### src/rtl/swc_pmem_write_pump_db.sv
// Double-buffered write pump: packs G_RATIO narrow words into one memory line,
// parks finished lines in a holding register and writes them in the sync_i slot.
module swc_pmem_write_pump_db #(
    parameter int G_DATA_WIDTH      = 32,
    parameter int G_RATIO           = 16,
    parameter int G_PAGE_ADDR_WIDTH = 10,
    parameter int G_LINE_ADDR_WIDTH = 3
) (
    input  logic                                         clk_i,
    input  logic                                         rst_i,
    input  logic [G_PAGE_ADDR_WIDTH-1:0]                 pgaddr_i,
    input  logic                                         pgreq_i,
    input  logic [G_DATA_WIDTH-1:0]                      d_i,
    input  logic                                         drdy_i,
    input  logic                                         flush_i,
    input  logic                                         sync_i,
    output logic                                         full_o,
    output logic [G_DATA_WIDTH*G_RATIO-1:0]              q_o,
    output logic [G_RATIO-1:0]                           mask_o,
    output logic [G_PAGE_ADDR_WIDTH+G_LINE_ADDR_WIDTH-1:0] addr_o,
    output logic                                         we_o,
    output logic                                         pgend_o
);
    localparam int CW = $clog2(G_RATIO);
    localparam int LW = G_DATA_WIDTH * G_RATIO;
    localparam int AW = G_PAGE_ADDR_WIDTH + G_LINE_ADDR_WIDTH;

    logic [CW-1:0]                cnt_reg;
    logic [LW-1:0]                acc_data_reg;
    logic [G_RATIO-1:0]           acc_mask_reg;
    logic                         acc_closed_reg;
    logic                         hold_valid_reg;
    logic [LW-1:0]                hold_data_reg;
    logic [G_RATIO-1:0]           hold_mask_reg;
    logic [AW-1:0]                hold_addr_reg;
    logic [G_PAGE_ADDR_WIDTH-1:0] page_reg;
    logic [G_LINE_ADDR_WIDTH-1:0] line_reg;
    logic [LW-1:0]                q_reg;
    logic [G_RATIO-1:0]           mask_reg;
    logic [AW-1:0]                addr_reg;
    logic                         we_reg;
    logic                         pgend_reg;

    logic                         accept;
    logic                         last_word;
    logic                         close_now;
    logic                         drain;
    logic                         transfer;
    logic [G_RATIO-1:0]           slot_hit;
    logic [LW-1:0]                acc_data_w;
    logic [G_RATIO-1:0]           acc_mask_w;

    // A closed accumulator refuses input until its line reaches the holding register.
    assign accept    = drdy_i & ~acc_closed_reg;
    assign last_word = accept & (cnt_reg == CW'(G_RATIO - 1));
    assign drain     = sync_i & hold_valid_reg;
    assign close_now = acc_closed_reg | last_word | (flush_i & (|acc_mask_w));
    assign transfer  = close_now & (~hold_valid_reg | drain);

    // Accumulator contents including the word accepted this cycle.
    genvar gi;
    generate
        for (gi = 0; gi < G_RATIO; gi++) begin : g_slot
            assign slot_hit[gi] = accept & (cnt_reg == CW'(gi));
            assign acc_data_w[gi*G_DATA_WIDTH +: G_DATA_WIDTH] =
                slot_hit[gi] ? d_i : acc_data_reg[gi*G_DATA_WIDTH +: G_DATA_WIDTH];
            assign acc_mask_w[gi] = acc_mask_reg[gi] | slot_hit[gi];
        end
    endgenerate

    always_ff @(posedge clk_i or posedge rst_i) begin
        if (rst_i) begin
            cnt_reg        <= '0;
            acc_data_reg   <= '0;
            acc_mask_reg   <= '0;
            acc_closed_reg <= 1'b0;
            hold_valid_reg <= 1'b0;
            hold_data_reg  <= '0;
            hold_mask_reg  <= '0;
            hold_addr_reg  <= '0;
            page_reg       <= '0;
            line_reg       <= '0;
            q_reg          <= '0;
            mask_reg       <= '0;
            addr_reg       <= '0;
            we_reg         <= 1'b0;
            pgend_reg      <= 1'b0;
        end else begin
            we_reg    <= drain;
            pgend_reg <= drain & (&hold_addr_reg[G_LINE_ADDR_WIDTH-1:0]);
            if (drain) begin
                q_reg          <= hold_data_reg;
                mask_reg       <= hold_mask_reg;
                addr_reg       <= hold_addr_reg;
                hold_valid_reg <= 1'b0;
            end
            // A reload on the drain edge overrides the hold_valid clear above.
            if (transfer) begin
                hold_valid_reg <= 1'b1;
                hold_data_reg  <= acc_data_w;
                hold_mask_reg  <= acc_mask_w;
                hold_addr_reg  <= {page_reg, line_reg};
                line_reg       <= line_reg + 1'b1;
                acc_data_reg   <= '0;
                acc_mask_reg   <= '0;
                cnt_reg        <= '0;
                acc_closed_reg <= 1'b0;
            end else begin
                acc_data_reg <= acc_data_w;
                acc_mask_reg <= acc_mask_w;
                if (accept)
                    cnt_reg <= cnt_reg + 1'b1;
                if (close_now)
                    acc_closed_reg <= 1'b1;
            end
            // The transfer above already captured the old address; the new page starts at line 0.
            if (pgreq_i) begin
                page_reg <= pgaddr_i;
                line_reg <= '0;
            end
        end
    end

    assign full_o  = acc_closed_reg;
    assign q_o     = q_reg;
    assign mask_o  = mask_reg;
    assign addr_o  = addr_reg;
    assign we_o    = we_reg;
    assign pgend_o = pgend_reg;
endmodule

### config.mk
export PLATFORM = asap7
export DESIGN_NAME = swc_pmem_write_pump_db
export DESIGN_NICKNAME = d
export VERILOG_FILES = /design/src/rtl/swc_pmem_write_pump_db.sv
export SDC_FILE = /design/constraint.sdc
export NUM_CORES = 2
export LEC_CHECK = 0
export ABC_AREA = 1
export BUFFER_PORTS_ARGS = -buffer_cell BUFx3_ASAP7_75t_R
export CAP_MARGIN = 30
export CORE_MARGIN = 2
export CORE_UTILIZATION = 50
export CORNER = BC
export CTS_CLUSTER_DIAMETER = 15
export DETAILED_ROUTE_END_ITERATION = 7
export PLACE_DENSITY = 0.7
export SYNTH_ARGS = -nofsm -noshare
export SYNTH_HDL_FRONTEND = slang
export SYNTH_SLANG_ARGS = --single-unit
### constraint.sdc
# times in ps, capacitances in fF
create_clock -name clk_i -period 4260 [get_ports clk_i]
set_input_delay 426 -clock clk_i [delete_from_list [all_inputs] [get_ports clk_i]]
set_output_delay 426 -clock clk_i [all_outputs]
set_load 1 [all_outputs]
==> out/results.txt <==
status - finished, violations left
failing checks - max-slew violations
vias - 69.4k
final hold vios - 0
Internal - 1.01 mW
minimum clock period after layout - 1061 ps
Max clock buf depth - 3
FMAX - 0.943 GHz
# IOs - 592
#FFs+latches synth - 1631
Inserted Diodes - 0
die width - 50.2 um
clock power share - 0.293
Least-Margin Pin Slew - 337 ps
Tcrit/Tclk final - 0.249
Congestion Overflow GR - 0
H-tree levels - 3
Reg clk slew, reported paths - 16 ps
initial DRC count - 2245
GPL Wtd Cong - 0.564
DRC Markers - 0
Finished Cell Area - 1230 um2
nets - 9111
most common cell in the netlist - DFFASRHQNx1
Post-Syn Area - 1070 um2
Comb pwr share - 0.380
syn avg cell area - 0.150 um2
CTS Buf Count - 83
M2 WL - 9.16 mm
Worst Hold End - hold_addr_reg[2]
synth cell count leaders - 1631 x DFFASRHQNx1, 1151 x INVx1, 1119 x NOR2x1, 1063 x AO21x1, 568 x NAND2x1
Req. time, crit path - 4326 ps
Post CTS Setup Buffer Count - 0
filler cell count - 10.7k
worst hold path type - reg -> reg
WP buf/inv - 7
DP Wirelength - 16.6 mm
DR WL/cell - 2.65 um
# hold bufs at CTS - 0
Antenna Nets Post-Route - 0
Post-Layout Cell Count - 9553
CTS tree - built
row count - 170
Max-slew headroom - -0.0531
root buffer cell - BUFx16f
crit-path leading delay family - buffers and inverters
largest net degree at the start of global routing - 134
crit-path cells - BUFx3, NAND2x2, NOR2x2, BUFx3, AOI21x1, NAND2x1, NOR2x1, NAND2x1, OAI21x1, AOI21x1, BUFx6f, BUFx6f, BUFx16f, BUFx6f, BUFx6f, NAND2x1, OAI21x1
CTS resizes - 0
Routed Wire Length - 25.3 mm
top cell type's share of synthesized area - 0.578
CP max FO - 96
synth warn - 1
library cells used by synthesis - 21
Crit. End Element - flip-flop
Crit-path slowest cell - NOR2x2
Post-Syn Instances - 7140
R2R Path Start - cnt_reg[0]
Max Cap Viol - 0
Min-Delay Startpoint - hold_addr_reg[2]
die height - 50.2 um
nature of the critical path startpoint - primary input
vias per std cell - 7.26
Critical path origin - drdy_i
first-pass GRT wire length - 37.2 mm
Switching Share - 0.412
Crit path top cell by count - BUFx6f
Async SR Flop Fraction - 1.00
Pwr Total - 1.73 mW
core area - 2120 um2
die area - 2520 um2
Pre-antenna DRT Iters - 4
largest area contributor in the netlist - DFFASRHQNx1
vias in the first global route - 59.7k
Seq/Total Area, Yosys - 0.578
synth top area cells - DFFASRHQNx1 58%, NOR2x1 9.2%, AO21x1 8.7%, OAI21x1 6.1%, INVx1 4.7%
WL M4 - 3.19 mm
setup slack, reg-to-reg - 3485 ps
Psw - 0.713 mW
RSZ-0062 raised after global routing - no
Static Leak - 569 nW
worst stage delay on the critical path - 71 ps
power density over the cells - 1400 nW/um2
CP arrival - 1127 ps
maximum vdd drop - 1010 uV
clk sinks - 1631
clock skew - 10.4 ps
area growth from synthesis to layout - 15.3%
final setup margin - 3199 ps
Worst-Skew Late Latency - 83 ps
RR Endpoint - hold_data_reg[392]
top_reg_cell synth - DFFASRHQNx1
Initial Util - 0.505
total negative slack - 0 ps
# setup viols final - 0
Worst R2R Path Depth - 17
area post-placement - 1180 um2
IO buf count - 591
Tot GR Track Use - 0.117
Setup WS pre-CTS - 3222 ps
placed insts - 9388
Sequential Power Share - 0.326
wire length on M3 - 12.4 mm
critical path class - in -> reg
WHS Path Cells - 1
Final Max Slew Viols - 40
layout cell share with drive strength beyond 1 - 0.149
[layer usage]
| metal | vias to the layer above | global-route usage | part of all wire |
|---|---|---|---|
| M3 | 4866 | 0.234 | 0.49 |
| M5 | 2 | 0.0188 | 0.023 |
| M7 | - | 0 | 0 |
| M4 | 532 | 0.0325 | 0.13 |
| M1 | 24200 | - | - |
| M6 | 0 | 0 | 0 |
| M2 | 39700 | 0.290 | 0.36 |
[worst reg2reg max path, delay by kind of cell, from the launching register on]
kind | cells | stage delay (ps)
buf+inv | 7 | 405
simple gates | 6 | 197
flops | 1 | 67
compound gates | 4 | 95
[cell type report]
cell class / count / area [um2] / share of cell area
Sequential cell: 1631 / 618 / 0.501
Multi-Input combinational cell: 3859 / 362 / 0.294
Inverter: 1154 / 50.6 / 0.0410
Clock buffer: 117 / 42.1 / 0.0341
Tap cell: 426 / 12.4 / 0.0101
Timing Repair Buffer: 703 / 72.2 / 0.0586
Clock inverter: 32 / 3.51 / 0.00285
Tie cell: 1631 / 71.3 / 0.0579
[power by group through the flow]
stage          sequential [mW]  combinational [mW]  clock [mW]
3_3_place_gp             0.574               0.629           0
4_1_cts                  0.565               0.650       0.509
2_1_floorplan            0.580               0.573           0
3_5_place_dp             0.575               0.648           0
6_report                 0.564               0.657       0.507
5_1_grt                  0.568               0.685       0.525
[layout by cell type, fill, tap and decap left out]
cell type,synthesis,final
AND2x2,2,2
AND3x1,33,33
AND4x1,1,1
AO21x1,1063,1063
AOI21x1,18,18
BUFx10,0,7
BUFx12,0,22
BUFx12f,0,8
BUFx16f,0,33
BUFx2,368,3
BUFx24,0,75
BUFx3,121,623
BUFx6f,3,35
BUFx8,0,14
CKINVDCx12,0,1
CKINVDCx6p67,0,2
DFFASRHQNx1,1631,1631
INVx1,1151,1149
INVx2,3,3
INVx3,0,15
INVx4,0,13
INVx5,0,2
INVx8,0,1
NAND2x1,568,568
NAND2x2,3,3
NOR2x1,1119,1116
NOR2x2,5,8
NOR3x1,2,2
OA21x2,484,484
OAI21x1,559,559
TIEHIx1,1,1631
XOR2x2,2,2
[through the flow]
| stage | utilization | hold slack (ps) |
|---|---|---|
| 2_1_floorplan | - | 37.0 |
| 3_3_place_gp | 0.554 | 38.3 |
| 3_5_place_dp | 0.558 | 38.5 |
| 4_1_cts | 0.580 | 38.7 |
| 5_1_grt | 0.582 | 39.9 |
| 6_report | 0.582 | 38.9 |
[kinds of logic after synthesis]
kind of cell	Yosys count	share of synthesized area
flops	1631	0.578
compound gates	2124	0.196
buf+inv	1649	0.0830
other cells	1	0.0000409
simple gates	1733	0.142
xor+xnor	2	0.000300
[worst max-delay path by stage]
stage	end	slack (ps)	cells past startpoint
floorplan	acc_data_reg[0]	669	1
global placement	hold_data_reg[467]	3156	15
detailed placement	hold_data_reg[377]	3222	16
CTS	hold_data_reg[379]	3277	16
global route	hold_data_reg[379]	3218	17
finish	hold_data_reg[392]	3199	17
Power figures use the tool's default switching activity.
